`config.mk`:
```
export PLATFORM = ihp-sg13g2
export DESIGN_NAME = pulse_list_reader
export DESIGN_NICKNAME = d
export VERILOG_FILES = /design/src/rtl/pulse_list_reader.sv
export SDC_FILE = /design/constraint.sdc
export NUM_CORES = 1
export LEC_CHECK = 0
export ABC_AREA = 0
export ABC_CLOCK_PERIOD_IN_PS = 2300
export BUFFER_PORTS_ARGS = -buffer_cell sg13g2_buf_4
export CAP_MARGIN = 20
export CORE_MARGIN = 17
export CORE_UTILIZATION = 65
export CTS_BUF_LIST = sg13g2_buf_8
export CTS_CLUSTER_DIAMETER = 150
export CTS_CLUSTER_SIZE = 5
export DETAILED_ROUTE_END_ITERATION = 8
export PLACE_DENSITY = 0.89
export SYNTH_ARGS = -nofsm -noshare
export SYNTH_HDL_FRONTEND = slang
export SYNTH_SLANG_ARGS = --single-unit
export TNS_END_PERCENT = 50
```
`constraint.sdc`:
```
create_clock -name CLK -period 2.3 [get_ports CLK]
set_clock_uncertainty 0.1 [all_clocks]
set_input_delay 0.46 -clock CLK [delete_from_list [all_inputs] [get_ports CLK]]
set_output_delay 0.46 -clock CLK [all_outputs]
set_load 0.02 [all_outputs]
```
`src/rtl/pulse_list_reader.sv`:
```
// Streams one bank of pulse-list BRAM entries to the PC as a header word plus data words,
// keeping reads in flight plus buffered records within a 4-record window.
`timescale 1ns/1ps
module pulse_list_reader #(
    parameter int XB_SIZE         = 32,
    parameter int DATA_SIZE       = 64,
    parameter int N_ZMW           = 128,
    parameter int BRAM_READ_DELAY = 3
) (
    input  logic                     CLK,
    input  logic                     RESET_N,
    input  logic                     start,
    input  logic                     bank,
    output logic                     busy,
    output logic                     done,
    output logic                     bram_sel,
    output logic [$clog2(N_ZMW)-1:0] bram_addr,
    output logic                     bram_en,
    input  logic [DATA_SIZE-1:0]     bram_dout,
    output logic                     fpga_msg_valid,
    output logic [XB_SIZE-1:0]       fpga_msg,
    input  logic                     fpga_msg_ack
);
    localparam int AW  = $clog2(N_ZMW);
    localparam int NW  = DATA_SIZE / XB_SIZE;
    localparam int WCW = $clog2(NW + 1);
    localparam int D   = BRAM_READ_DELAY;

    typedef enum logic [1:0] {IDLE, STREAM, FLUSH} state_t;

    state_t                    state_q, state_d;
    logic                      busy_q, busy_d, done_q, done_d;
    logic                      sel_q, sel_d, en_q, en_d;
    logic [AW-1:0]             addr_q, addr_d;
    logic [2:0]                credit_q, credit_d;
    logic [D-1:0]              dly_vld_q, dly_vld_d;
    logic [D-1:0][AW-1:0]      dly_idx_q, dly_idx_d;
    logic [3:0][AW-1:0]        fifo_idx_q, fifo_idx_d;
    logic [3:0][DATA_SIZE-1:0] fifo_dat_q, fifo_dat_d;
    logic [1:0]                wr_ptr_q, wr_ptr_d, rd_ptr_q, rd_ptr_d;
    logic [2:0]                fill_q, fill_d;
    logic                      msg_vld_q, msg_vld_d, last_q, last_d;
    logic [XB_SIZE-1:0]        msg_q, msg_d;
    logic [WCW-1:0]            widx_q, widx_d;
    logic                      accept, issue, push, pop, xfer;

    always_comb begin
        state_d    = state_q;
        busy_d     = busy_q;
        done_d     = 1'b0;
        sel_d      = sel_q;
        en_d       = 1'b0;
        addr_d     = addr_q;
        dly_vld_d  = dly_vld_q;
        dly_idx_d  = dly_idx_q;
        fifo_idx_d = fifo_idx_q;
        fifo_dat_d = fifo_dat_q;
        wr_ptr_d   = wr_ptr_q;
        rd_ptr_d   = rd_ptr_q;
        msg_vld_d  = msg_vld_q;
        msg_d      = msg_q;
        last_d     = last_q;
        widx_d     = widx_q;
        accept     = 1'b0;
        issue      = 1'b0;
        pop        = 1'b0;
        push       = dly_vld_q[D-1];
        xfer       = msg_vld_q & fpga_msg_ack;

        unique case (state_q)
            IDLE: begin
                if (start) begin
                    accept  = 1'b1;
                    sel_d   = bank;
                    addr_d  = '0;
                    en_d    = 1'b1;
                    busy_d  = 1'b1;
                    state_d = STREAM;
                end
            end
            STREAM: begin
                if (credit_q < 3'd4) begin
                    en_d   = 1'b1;
                    issue  = 1'b1;
                    addr_d = addr_q + 1'b1;
                    if (addr_q == AW'(N_ZMW - 2)) state_d = FLUSH;
                end
            end
            FLUSH: begin
                if (xfer && last_q) begin
                    state_d = IDLE;
                    busy_d  = 1'b0;
                    done_d  = 1'b1;
                end
            end
            default: state_d = IDLE;
        endcase

        // Index travels beside each read so it lines up with bram_dout on arrival
        dly_vld_d[0] = en_q;
        dly_idx_d[0] = addr_q;
        for (int i = 1; i < D; i++) begin
            dly_vld_d[i] = dly_vld_q[i-1];
            dly_idx_d[i] = dly_idx_q[i-1];
        end

        if (push) begin
            fifo_idx_d[wr_ptr_q] = dly_idx_q[D-1];
            fifo_dat_d[wr_ptr_q] = bram_dout;
            wr_ptr_d             = wr_ptr_q + 1'b1;
        end

        // The output slot reloads whenever it is empty or being taken this edge
        if (!msg_vld_q || fpga_msg_ack) begin
            if (fill_q != 3'd0) begin
                msg_vld_d = 1'b1;
                if (widx_q == '0)
                    msg_d = {8'hA5, sel_q, (XB_SIZE-9)'(fifo_idx_q[rd_ptr_q])};
                for (int w = 1; w <= NW; w++) begin
                    if (widx_q == WCW'(w))
                        msg_d = fifo_dat_q[rd_ptr_q][DATA_SIZE - w*XB_SIZE +: XB_SIZE];
                end
                if (widx_q == WCW'(NW)) begin
                    pop      = 1'b1;
                    widx_d   = '0;
                    rd_ptr_d = rd_ptr_q + 1'b1;
                    last_d   = (fifo_idx_q[rd_ptr_q] == AW'(N_ZMW - 1));
                end else begin
                    widx_d = widx_q + 1'b1;
                    last_d = 1'b0;
                end
            end else begin
                msg_vld_d = 1'b0;
                last_d    = 1'b0;
            end
        end

        fill_d   = fill_q + {2'b00, push} - {2'b00, pop};
        credit_d = accept ? 3'd1 : (credit_q + {2'b00, issue} - {2'b00, pop});
    end

    always_ff @(posedge CLK or negedge RESET_N) begin
        if (!RESET_N) begin
            state_q    <= IDLE;
            busy_q     <= 1'b0;
            done_q     <= 1'b0;
            sel_q      <= 1'b0;
            en_q       <= 1'b0;
            addr_q     <= '0;
            credit_q   <= '0;
            dly_vld_q  <= '0;
            dly_idx_q  <= '0;
            fifo_idx_q <= '0;
            fifo_dat_q <= '0;
            wr_ptr_q   <= '0;
            rd_ptr_q   <= '0;
            fill_q     <= '0;
            msg_vld_q  <= 1'b0;
            msg_q      <= '0;
            last_q     <= 1'b0;
            widx_q     <= '0;
        end else begin
            state_q    <= state_d;
            busy_q     <= busy_d;
            done_q     <= done_d;
            sel_q      <= sel_d;
            en_q       <= en_d;
            addr_q     <= addr_d;
            credit_q   <= credit_d;
            dly_vld_q  <= dly_vld_d;
            dly_idx_q  <= dly_idx_d;
            fifo_idx_q <= fifo_idx_d;
            fifo_dat_q <= fifo_dat_d;
            wr_ptr_q   <= wr_ptr_d;
            rd_ptr_q   <= rd_ptr_d;
            fill_q     <= fill_d;
            msg_vld_q  <= msg_vld_d;
            msg_q      <= msg_d;
            last_q     <= last_d;
            widx_q     <= widx_d;
        end
    end

    assign busy           = busy_q;
    assign done           = done_q;
    assign bram_sel       = sel_q;
    assign bram_addr      = addr_q;
    assign bram_en        = en_q;
    assign fpga_msg_valid = msg_vld_q;
    assign fpga_msg       = msg_q;

endmodule

```
==> results of run 1 <==
## critical path, delay by kind of cell (launching register included)
family	cells	cell delay, ps
buffers and inverters	2	380
DFF	1	210
and+or+nand+nor	3	650
AOI/OAI and AO/OA	1	160
## through the flow
step	hold slack [ps]	std cells	area (µm²)
floorplan	83.58	1085	29430
global placement	83.78	1281	31230
detailed placement	84.22	1281	31230
CTS	83.02	1379	33540
global route	88.79	1379	33540
finish	88.34	1379	33540
## placed cells by master (no fill, tap or decap), types with 22 or more instances in the layout
cell / count
sg13g2_a21oi_1: 22
sg13g2_mux2_1: 292
sg13g2_a22oi_1: 43
sg13g2_buf_4: 116
sg13g2_dfrbpq_1: 367
sg13g2_nor2_1: 24
sg13g2_o21ai_1: 63
sg13g2_buf_1: 150
sg13g2_buf_8: 98
sg13g2_mux4_1: 64
## sequential cells by signal, indices dropped and copies added, names as in the netlist, 2 cells and up
name and flops:
bram_addr 7, wr_ptr_q 2, fill_q 3, credit_q 3
fifo_dat_q 256, rd_ptr_q 2, dly_vld_q 3, dly_idx_q 7
fpga_msg 32, dly_idx_d 14, fifo_idx_q 28, widx_q 2
state_q 2
## logic make-up (layout without fill, tap and decap cells)
| group | Yosys count | in the layout |
|---|---|---|
| DFF | 367 | 367 |
| muxes | 356 | 356 |
| AOI/OAI and AO/OA | 134 | 134 |
| and+or+nand+nor | 124 | 124 |
| buffers and inverters | 97 | 391 |
| xor gates and xnor gates | 7 | 7 |
## worst paths after layout
check,endpoint,slack (ps)
worst min register to register,dly_vld_q[2],90
min in group asynchronous,fifo_dat_q[9],280
worst max-delay path,last_q,650
max in group asynchronous,fifo_dat_q[35],1110
worst min-delay path,dly_vld_q[2],90
worst max register to register,last_q,650
## per-layer routing
layer,GRT usage,part of all wire,vias to the layer above
Metal5,0,0,-
Metal4,0.003496,0.033,0
Metal2,0.2920,0.53,5000
Metal1,-,-,4963
Metal3,0.1766,0.44,261
## where the power goes
part / internal (µW) / switching (µW)
sequential: 12800 / 1330
clock: 3110 / 1790
combinational: 3910 / 2860
## final cells by class
type | instances | area, µm² | area share
sequential | 367 | 17980 | 0.5360
timing repair buffer | 283 | 2927 | 0.08725
clock buffer | 98 | 2312 | 0.06891
multi-input combinational | 621 | 10270 | 0.3062
inverter | 10 | 56.25 | 0.001677
## cells in the mapped netlist (all sizes together)
cell	count
dfrbpq	367
mux2	292
buf	87
mux4	64
o21ai	63
a22oi	43
nor2	26
a21oi	22
nand2	21
nand2b	17
nor3	14
nor2b	12
inv	10
nand3	10
and2	8
nand4	7
xnor2	5
a221oi	4
nand3b	3
a21o	2
and3	2
or2	2
xor2	2
and4	1
nor4	1
==> summary by stage, run 1 <==
CTS
The number of clock buffers added by TritonCTS is 91. The cell at the root of the clock tree is sg13g2_buf_8. Post-CTS timing repair inserted 0 buffers for setup. CTS saw 367 sinks. The clock-pin slew on the worst setup and hold paths is 30 ps. The CTS tree is done. The count of H-tree levels built during CTS is 4.

Gates resized during post-CTS repair numbered 0. The maximum clock path buffer count is 3. The clock reaches the later pin of the worst-skew pair after 330 ps. In this run, post-CTS hold repair placed 0 buffers.

Placed design
Routability-driven placement finished with a final weighted congestion of 0.4810. Input and output buffers added on the ports amount to 112. The post-DP HPWL is 37110 µm. Prior to clock tree synthesis, the placed netlist has a worst setup slack of 539.6 ps.

STA
After layout, the minimum clock period comes to 1648 ps. Setup violations remaining at the end of the flow were counted as 0. The number of max-slew violations in the final report was 0. The final number of hold-violating endpoints is 0. The number of max-fanout violations in the final report came to 1. The worst pin sits at a relative slew slack of 0.7827. For the pin with the worst max-slew slack, the measured transition is 544.9 ps. For this run, the top clock speed supported by timing is 606.6 MHz.

Setup repair after global routing left no endpoint under its margin. Summed over all failing endpoints, the final setup total negative slack is 0 ps. Dividing the final minimum period by the clock period gives 0.7167. The worst setup slack after layout is 651.6 ps.

Logic synthesis
The area of the mapped netlist is 29430 µm². The share of synthesized area in the top cell type comes to 0.6109. The fraction of the mapped netlist area in compound gates is 0.04489. Synthesis produced 1085 cells.

The net count of the mapped netlist is 1154. The post-synthesis average cell area is 27.13 µm². The cell accounting for the most synthesized area is sg13g2_dfrbpq_1.

For this run, the number of Yosys warnings is 1. The dominant combinational cell family by area after synthesis is multiplexers. The share of synthesized cell area in and, or, nand and nor gates is 0.03773.

The xor and xnor fraction of the mapped netlist area is 0.003452. By area the synthesized netlist is led by sg13g2_dfrbpq_1, sg13g2_mux2_1, sg13g2_mux4_1. The share of the yosys chip area belonging to registers is 0.6109.

The multiplexer share of the synthesized area is 0.2629. The number of flip-flops and latches in the synthesized netlist is 367. The post-synthesis cell type count is 33.

Drt
The routed layout has 10.22k vias. The routed length per instance is 38.49 µm. Detailed routing placed a total of 23250 µm of wire on Metal3. The detailed router put a total of 28080 µm of wire on Metal2. The post-detailed-route DRC marker count is 0.

Summed over all layers, the routed wires come to 53080 µm. For this run, the detailed router's first-pass iteration total came to 5. After detailed routing, the number of vias per cell comes to 7.414. The number of nets with antenna violations after routing is 0. The first routing iteration left 636 violations. The amount of wire on Metal4 after detailed routing is 1755 µm.

Global routing
The via count of the first global-routing pass was 10.91k. The number of antenna violations at the first check in global routing was 0. For this run, the total global-route usage over all layers was measured as 0.1148. The first global-routing pass estimated 82490 µm of wire. The total overflow reported by the global router is 0.

The maximum number of pins on one net before global-route repair is 17.

Setup path
The arrival time at the worst endpoint is 1730 ps. The cell type with the highest occurrence count on the critical path is sg13g2_buf_1. The launch point of the worst path is widx_q[0]. The number of cell instances on the worst register-to-register path is 6. On the critical path, the stage with the largest delay is an instance of sg13g2_nand2b_1. The startpoint class of the critical path is a flip-flop. For the worst setup path, the data required time is 2380 ps. The critical path is of the reg -> reg type. The largest single stage delay on the critical path is 260 ps. The largest fanout of any net on the critical path is 8.

Traced cell by cell, the critical path runs through buf_1 > nand2b_1 > nor3_2 > buf_1 > nand3_1 > o21ai_1. The startpoint of the lowest-slack register-to-register path is widx_q[0]. The kind of end point of the critical path is a flip-flop.

Min path
Along the worst hold path, the cell count comes to 0. The worst hold path begins at dly_vld_q[1]. The path class of the tightest hold or removal check is reg -> reg.

Layout
Measured on the finished design, the core utilization comes to 0.7605. The number of nets in the layout is 1443. The share of layout cells above drive strength 1 is 0.1733. 0 antenna diodes ended up in the layout. The layout has 1482 filler cells. The area growth from synthesis to final layout is 13.97%.

Floorplanning
For this configuration, the core starts out at a cell density of 0.6673. The row count is 55. The width of the chip is 246.8 µm. The area of the die is 60910 µm².

113 I/O pins were placed. The total number of tap cells is 0. From bottom edge to top edge, the die measures 246.8 µm. The placeable core area is 44110 µm².

Pwr
In this run the power density over the cells is 770.6 nW/µm². The worst-case IR drop observed on VDD is 12850 µV. The static leakage is 0.9776 µW. The total chip power is 25850 µW.

Status
The checks that failed: fanout limit. The flow ran to the end, but the final reports show violations.

Job
The number of maximum-capacitance violations is 0.
Power figures use the tool's default switching activity.
==> run 2: changes to the inputs <==
--- a/config.mk
+++ b/config.mk
@@ -6,16 +6,16 @@
 export NUM_CORES = 1
 export LEC_CHECK = 0
 export ABC_AREA = 0
-export ABC_CLOCK_PERIOD_IN_PS = 2300
+export ABC_CLOCK_PERIOD_IN_PS = 1500
 export BUFFER_PORTS_ARGS = -buffer_cell sg13g2_buf_4
 export CAP_MARGIN = 20
 export CORE_MARGIN = 17
-export CORE_UTILIZATION = 65
+export CORE_UTILIZATION = 55
 export CTS_BUF_LIST = sg13g2_buf_8
 export CTS_CLUSTER_DIAMETER = 150
 export CTS_CLUSTER_SIZE = 5
 export DETAILED_ROUTE_END_ITERATION = 8
-export PLACE_DENSITY = 0.89
+export PLACE_DENSITY = 0.8
 export SYNTH_ARGS = -nofsm -noshare
 export SYNTH_HDL_FRONTEND = slang
 export SYNTH_SLANG_ARGS = --single-unit
==> constraint.sdc (replaced) <==
create_clock -name CLK -period 1.5 [get_ports CLK]
set_clock_uncertainty 0.1 [all_clocks]
set_input_delay 0.3 -clock CLK [delete_from_list [all_inputs] [get_ports CLK]]
set_output_delay 0.3 -clock CLK [all_outputs]
set_load 0.02 [all_outputs]
==> summary by stage, run 2 (synthesis results as in run 1) <==
STA
The tightest slew margin relative to the limit is 0.8841 (+0.1014). The upper clock frequency limit is 722.2 MHz (+19%). The number of max-fanout violations in the final report was 1 (unchanged). The worst slack on hold paths was 67.27 ps (-21.07 ps). The worst setup slack after layout is 115.4 ps (-536.1 ps). The setup total negative slack was 0 ps (unchanged).

Setup repair after global routing left no endpoint under its margin. The number of max-slew violations in the final report is 0 (unchanged). The shortest clock period the worst path allows after layout was 1385 ps (-263.9 ps). The final setup violation count came to 0 (unchanged). The transition time at the pin with the least slew margin came to 290.5 ps (-254.4 ps). The final cycle utilization of the critical path is 0.9230 (+0.2063).

The final number of hold-violating endpoints is 0 (unchanged).

Layout
In the layout the commonest cells are sg13g2_dfrbpq_1, sg13g2_mux2_1, sg13g2_buf_1. The area growth from synthesis to final layout is 15.87%. The share of layout cells above drive strength 1 is 0.2018 (+0.02853). The number of inserted filler cells in the final layout was 2257 (+52%).

The number of nets in the layout was 1476 (+2.3%). The register containing the most flip-flops in the final layout is fifo_dat_q. The number of antenna cells inserted is 0 (unchanged). The most frequent standard cell in the layout excluding fill and tap cells is sg13g2_dfrbpq_1. The flip-flop count of the largest register, all copies and words added is 256 (unchanged).

Global routing
The maximum number of pins on one net before global-route repair is 17 (unchanged). The number of antenna violations at the first check in global routing is 0 (unchanged). The total routing usage reported by global routing came to 0.09711 (-0.01770). The first-pass GRT wire length is 80610 µm (-2.3%). The via count of the first global-routing pass came to 10.93k (+0.16%).

The total overflow reported by the global router is 0 (unchanged).

Drt
The final wirelength is 51750 µm (-2.5%). The number of vias per cell is 7.059 (-4.8%). The number of DRC markers in iteration 0 was 589 (-7.4%). The number of detailed-routing iterations run before antenna repair was 4 (-1).

The count of vias placed by the detailed router is 9967 (-2.5%). The number of nets with antenna violations after routing is 0 (unchanged). The post-detailed-route DRC marker count came to 0 (unchanged). The routed length per instance is 36.65 µm (-4.8%).

CTS
The hold-fix buffer count after cts is 0 (unchanged). The maximum clock path buffer count is 3 (unchanged). The number of buffers added by the clock tree synthesis step is 91 (unchanged). The cell at the root of the clock tree is sg13g2_buf_8. The insertion delay of the later-clocked pin in the worst-skew pair came to 330 ps (about the same). The number of clock sinks seen by CTS came to 367 (unchanged). TritonCTS built the clock tree.

The clock-pin slew on the worst setup and hold paths is 30 ps (about the same). The count of H-tree levels built during CTS is 4 (unchanged).

Job
The number of maximum-capacitance violations came to 0 (unchanged).

Floorplanning
The width of the chip is 265.3 µm (+7.5%). The area of the die is 70400 µm² (+16%). The height of the chip came to 265.3 µm (+7.5%).

The row count came to 60 (+9.1%). The total number of tap cells is 0 (unchanged). The initial standard-cell utilization of the core is 0.5621 (-0.1052).

The placeable core area is 52360 µm² (+19%). The I/O pin count was 113 (unchanged).

Setup path
Traced cell by cell, the critical path runs through nor3_2 > or2_2 > buf_1 > buf_1 > a22oi_1 > o21ai_1. The launch point of the worst path is fill_q[1]. The number of cell instances on the worst register-to-register path is 6 (unchanged). The kind of end point of the critical path is a flip-flop. The required arrival time at the worst endpoint came to 1600 ps (-780 ps). The startpoint identified for the worst register-to-register timing path is fill_q[1]. The delay of the slowest cell on the worst path is 230 ps (-30 ps). STA classifies the critical path startpoint as a flip-flop. The arrival time at the worst endpoint is 1480 ps (-250 ps).

The flop-to-flop setup slack is 120 ps (-540 ps). The largest fanout of any net on the critical path is 8 (unchanged). The master of the slowest instance on the critical path is sg13g2_dfrbpq_1. The endpoint of the most critical setup path is fpga_msg[17]. The critical path in this run is classified as reg -> reg. In this run the critical register-to-register path is captured at fpga_msg[17]. The cell type with the highest occurrence count on the critical path is sg13g2_buf_1.

Status
The run finished, with violations left. The checks that failed: fanout limit.

Min path
The path class of the tightest hold or removal check is in -> reg.

Pwr
The static leakage came to 1.437 µW (+47%). The maximum vdd drop was 19170 µV (+49%). The total chip power is 39700 µW (+54%). The total power per unit cell area is 1164 nW/µm² (+51%).

Placed design
The minimum setup slack after placement is -106.0 ps (-645.6 ps). The number of buffer cells added on primary ports is 112 (unchanged). The final estimated routing congestion in global placement came to 0.4979 (+3.5%). The post-DP HPWL came to 38420 µm (+3.5%).
[run 2: metal layers]
metal	wire length, µm	GRT usage
Metal2	27190	0.2367
Metal3	23800	0.1591
Metal5	0	0
Metal4	756	0.0001832
[run 2: final cells by class]
cell class | count | area [µm²] | area share
Timing Repair Buffer | 316 | 3485 | 0.1022
Multi-Input combinational cell | 621 | 10270 | 0.3012
Sequential cell | 367 | 17980 | 0.5272
Clock buffer | 98 | 2312 | 0.06778
Inverter | 10 | 56.25 | 0.001649
[run 2: worst min path at each step]
stage | start | to | depth (start not counted)
6_report | bram_dout[54] | fifo_dat_q[246] | 2
5_1_grt | bram_dout[57] | fifo_dat_q[185] | 2
3_3_place_gp | dly_idx_d[8] | dly_idx_d[15] | 0
4_1_cts | bram_dout[49] | fifo_dat_q[241] | 2
3_5_place_dp | dly_idx_d[7] | dly_idx_d[14] | 0
2_1_floorplan | dly_idx_d[7] | dly_idx_d[14] | 0
[run 2: critical path, delay by kind of cell, from the launching register on]
family / cells / cell delay, ps
compound gates: 2 / 160
buf+inv: 2 / 380
flops: 1 / 230
simple gates: 2 / 380
[run 2: metrics by stage]
step / std cells / area, µm² / utilization
finish: 1412 / 34110 / 0.6513
global route: 1412 / 34110 / 0.6513
CTS: 1411 / 34100 / 0.6511
detailed placement: 1313 / 31780 / 0.6070
global placement: 1310 / 31760 / 0.6065
floorplan: 1085 / 29430 / -
[run 2: repair_timing]
action | CTS | global route
gates resized for setup | 1 | 1
pin swaps | 0 | 1
setup buffers | 0 | 1
setup endpoints to repair | 6 | 16
[run 2: power breakdown]
part / switching, µW / internal (µW)
sequential: 1870 / 19700
clock: 2750 / 4770
combinational: 4370 / 6240
total: 9000 / 30700
==> run 3: changes to the inputs <==
--- a/config.mk
+++ b/config.mk
@@ -9,13 +9,15 @@
 export ABC_CLOCK_PERIOD_IN_PS = 1500
 export BUFFER_PORTS_ARGS = -buffer_cell sg13g2_buf_4
 export CAP_MARGIN = 20
+export CELL_PAD_IN_SITES_DETAIL_PLACEMENT = 0
+export CELL_PAD_IN_SITES_GLOBAL_PLACEMENT = 1
 export CORE_MARGIN = 17
-export CORE_UTILIZATION = 55
+export CORE_UTILIZATION = 48
 export CTS_BUF_LIST = sg13g2_buf_8
 export CTS_CLUSTER_DIAMETER = 150
 export CTS_CLUSTER_SIZE = 5
 export DETAILED_ROUTE_END_ITERATION = 8
-export PLACE_DENSITY = 0.8
+export PLACE_DENSITY_LB_ADDON = 0.1
 export SYNTH_ARGS = -nofsm -noshare
 export SYNTH_HDL_FRONTEND = slang
 export SYNTH_SLANG_ARGS = --single-unit
==> summary by stage, run 3 (synthesis results as in run 1) <==
Setup path
The largest fanout of any net on the critical path is 8 (unchanged). Traced cell by cell, the critical path runs through buf_1 > buf_1 > inv_1 > buf_1 > o21ai_1. The cell type with the highest occurrence count on the critical path is sg13g2_buf_1. By startpoint and endpoint, the worst setup path is classified as reg -> reg.

The kind of end point of the critical path is a flip-flop. The startpoint class of the critical path is a flip-flop. The required arrival time at the worst endpoint is 1590 ps (about the same).

The arrival time at the worst endpoint is 1440 ps (-40 ps). Broken down by cell family, the worst path's largest delay share belongs to buffers and inverters. The buffer and inverter count on the worst path is 4 (+2). The delay of the slowest cell on the worst path is 260 ps (+30 ps). The master of the slowest instance on the critical path is sg13g2_dfrbpq_1.

CTS
Clock tree synthesis selected as its root buffer the cell sg13g2_buf_8. The hold-fix buffer count after cts is 0 (unchanged). The CTS tree is done. The insertion delay of the later-clocked pin in the worst-skew pair is 340 ps (about the same). The count of H-tree levels built during CTS is 4 (unchanged). The maximum clock path buffer count came to 3 (unchanged). The clock-pin slew on the worst setup and hold paths is 30 ps (about the same). The number of buffers added by the clock tree synthesis step was 91 (unchanged).

The number of clock sinks seen by CTS came to 367 (unchanged).

Floorplanning
The width of the chip is 281.6 µm (+6.1%). The area of the die is 79310 µm² (+13%). The I/O pin count is 113 (unchanged). The placeable core area was 60740 µm² (+16%). The height of the chip is 281.6 µm (+6.1%). The initial standard-cell utilization of the core came to 0.4846 (-0.07749). The row count is 65 (+8.3%). The total number of tap cells was 0 (unchanged).

Drt
The number of nets with antenna violations after routing is 0 (unchanged). The number of detailed-routing iterations run before antenna repair is 4 (unchanged). The final wirelength is 52920 µm (+2.3%). The number of vias per cell was 6.863 (-2.8%).

The post-detailed-route DRC marker count came to 0 (unchanged). The count of vias placed by the detailed router is 9629 (-3.4%). The routed length per instance is 37.72 µm (+2.9%). The number of DRC markers in iteration 0 is 305 (-48%).

STA
The worst slack on hold paths is 65.93 ps (-1.340 ps). The shortest clock period the worst path allows after layout is 1346 ps (-38.76 ps). Setup repair after global routing left no endpoint under its margin.

The upper clock frequency limit was 743.0 MHz (+2.9%). The setup total negative slack is 0 ps (unchanged). The transition time at the pin with the least slew margin is 288.6 ps (-1.919 ps). The final setup violation count is 0 (unchanged).

The final number of hold-violating endpoints came to 0 (unchanged). The final cycle utilization of the critical path came to 0.8972 (-0.02584). The number of max-fanout violations in the final report is 1 (unchanged). The tightest slew margin relative to the limit is 0.8849 (about the same). The number of max-slew violations in the final report came to 0 (unchanged).

Global routing
The total overflow reported by the global router is 0 (unchanged). The maximum number of pins on one net before global-route repair is 17 (unchanged). The via count of the first global-routing pass was 10.89k (-0.38%). The first-pass GRT wire length is 80820 µm (+0.26%). The number of antenna violations at the first check in global routing is 0 (unchanged).

The total routing usage reported by global routing is 0.08738 (-0.009738).

Layout
The flip-flop count of the largest register, all copies and words added is 256 (unchanged). Counting flops per register, the top entry is fifo_dat_q. From synthesis to final layout, the design area changed by 16.08%. The number of antenna cells inserted was 0 (unchanged). The final standard cell count with taps included and fillers excluded was 1403 (-0.64%). The share of layout cells above drive strength 1 came to 0.2160 (+0.01412). Leaving out fill and tap cells, the most frequent cells in the layout are sg13g2_dfrbpq_1, sg13g2_mux2_1, sg13g2_buf_4. The number of nets in the layout came to 1467 (-0.61%).

The most frequent standard cell in the layout excluding fill and tap cells is sg13g2_dfrbpq_1.

Placed design
The number of cells after detailed placement was 1305 (-0.61%). The number of buffer cells added on primary ports is 112 (unchanged). The final estimated routing congestion in global placement came to 0.4791 (-3.8%). The post-DP HPWL is 39240 µm (+2.1%).

Status
The checks that failed: fanout limit. The flow ran to the end, but the final reports show violations.

Min path
The tightest min-delay check is of the in -> reg type.

Job
The number of maximum-capacitance violations is 0 (unchanged).

Pwr
The total power per unit cell area was 1162 nW/µm² (-0.16%). The static leakage is 1.943 µW (+35%). The total chip power is 39710 µW (about the same).

The maximum vdd drop is 11620 µV (-39%).
run 3: changes by cell type in the layout (fill, tap and decap cells not counted):
| cell | delta |
|---|---|
| sg13g2_buf_4 | +7 |
| sg13g2_buf_8 | +6 |
| sg13g2_nor3_1 | -1 |
| sg13g2_buf_16 | -1 |
| sg13g2_or2_1 | +1 |
| sg13g2_buf_1 | -27 |
| sg13g2_or2_2 | -1 |
| sg13g2_buf_2 | +6 |
| sg13g2_nor3_2 | +1 |
run 3: routing by layer:
layer / up-vias / GRT usage / wire length, µm
Metal3: 84 / 0.1500 / 25170
Metal2: 4544 / 0.2049 / 27220
Metal5: - / 0 / 0
Metal1: 5001 / - / -
Metal4: 0 / 0 / 522
run 3: worst reg2reg max path: cells and delay by family (launching register included):
kind | cells | stage delay, ps
AO/OA/AOI/OAI | 1 | 130
buffers and inverters | 4 | 720
flip-flops | 1 | 260
run 3: worst paths after layout:
path                       cells past startpoint         start         endpoint  slack, ps
max in group asynchronous                      3       RESET_N  fifo_dat_q[199]        620
max                                            5     widx_q[1]     fpga_msg[19]        150
min in group asynchronous                      2       RESET_N      fpga_msg[6]        220
min reg2reg                                    0  dly_vld_q[1]     dly_vld_q[2]         90
min                                            2          bank         bram_sel         70
max reg2reg                                    5     widx_q[1]     fpga_msg[19]        150
run 3: layout make-up:
class	count	area, µm²
repair buffers	307	3542
flip-flops and latches	367	17980
clock buffers	98	2312
fillers	2987	26570
inverters	10	56.25
multi-input cells	621	10280
run 3: metrics by stage:
stage / cell area, µm² / utilization / worst slack, ps
2_1_floorplan: 29430 / - / 340.3
4_1_cts: 34160 / 0.5624 / 54.37
6_report: 34170 / 0.5625 / 154.2
5_1_grt: 34170 / 0.5625 / 45.38
3_3_place_gp: 31840 / 0.5243 / 102.7
3_5_place_dp: 31840 / 0.5243 / 92.64
run 3: timing repair:
| action | CTS | global route |
|---|---|---|
| setup buffers | 0 | 0 |
| gates resized for setup | 0 | 3 |
| endpoints found under the hold margin | 0 | 0 |
| endpoints found under the setup margin | 0 | 29 |
run 3: report_power, final:
group          internal (µW)  switching (µW)
logic                   6330            4240
clock network           4770            2810
registers              19700            1870
total                  30800            8910
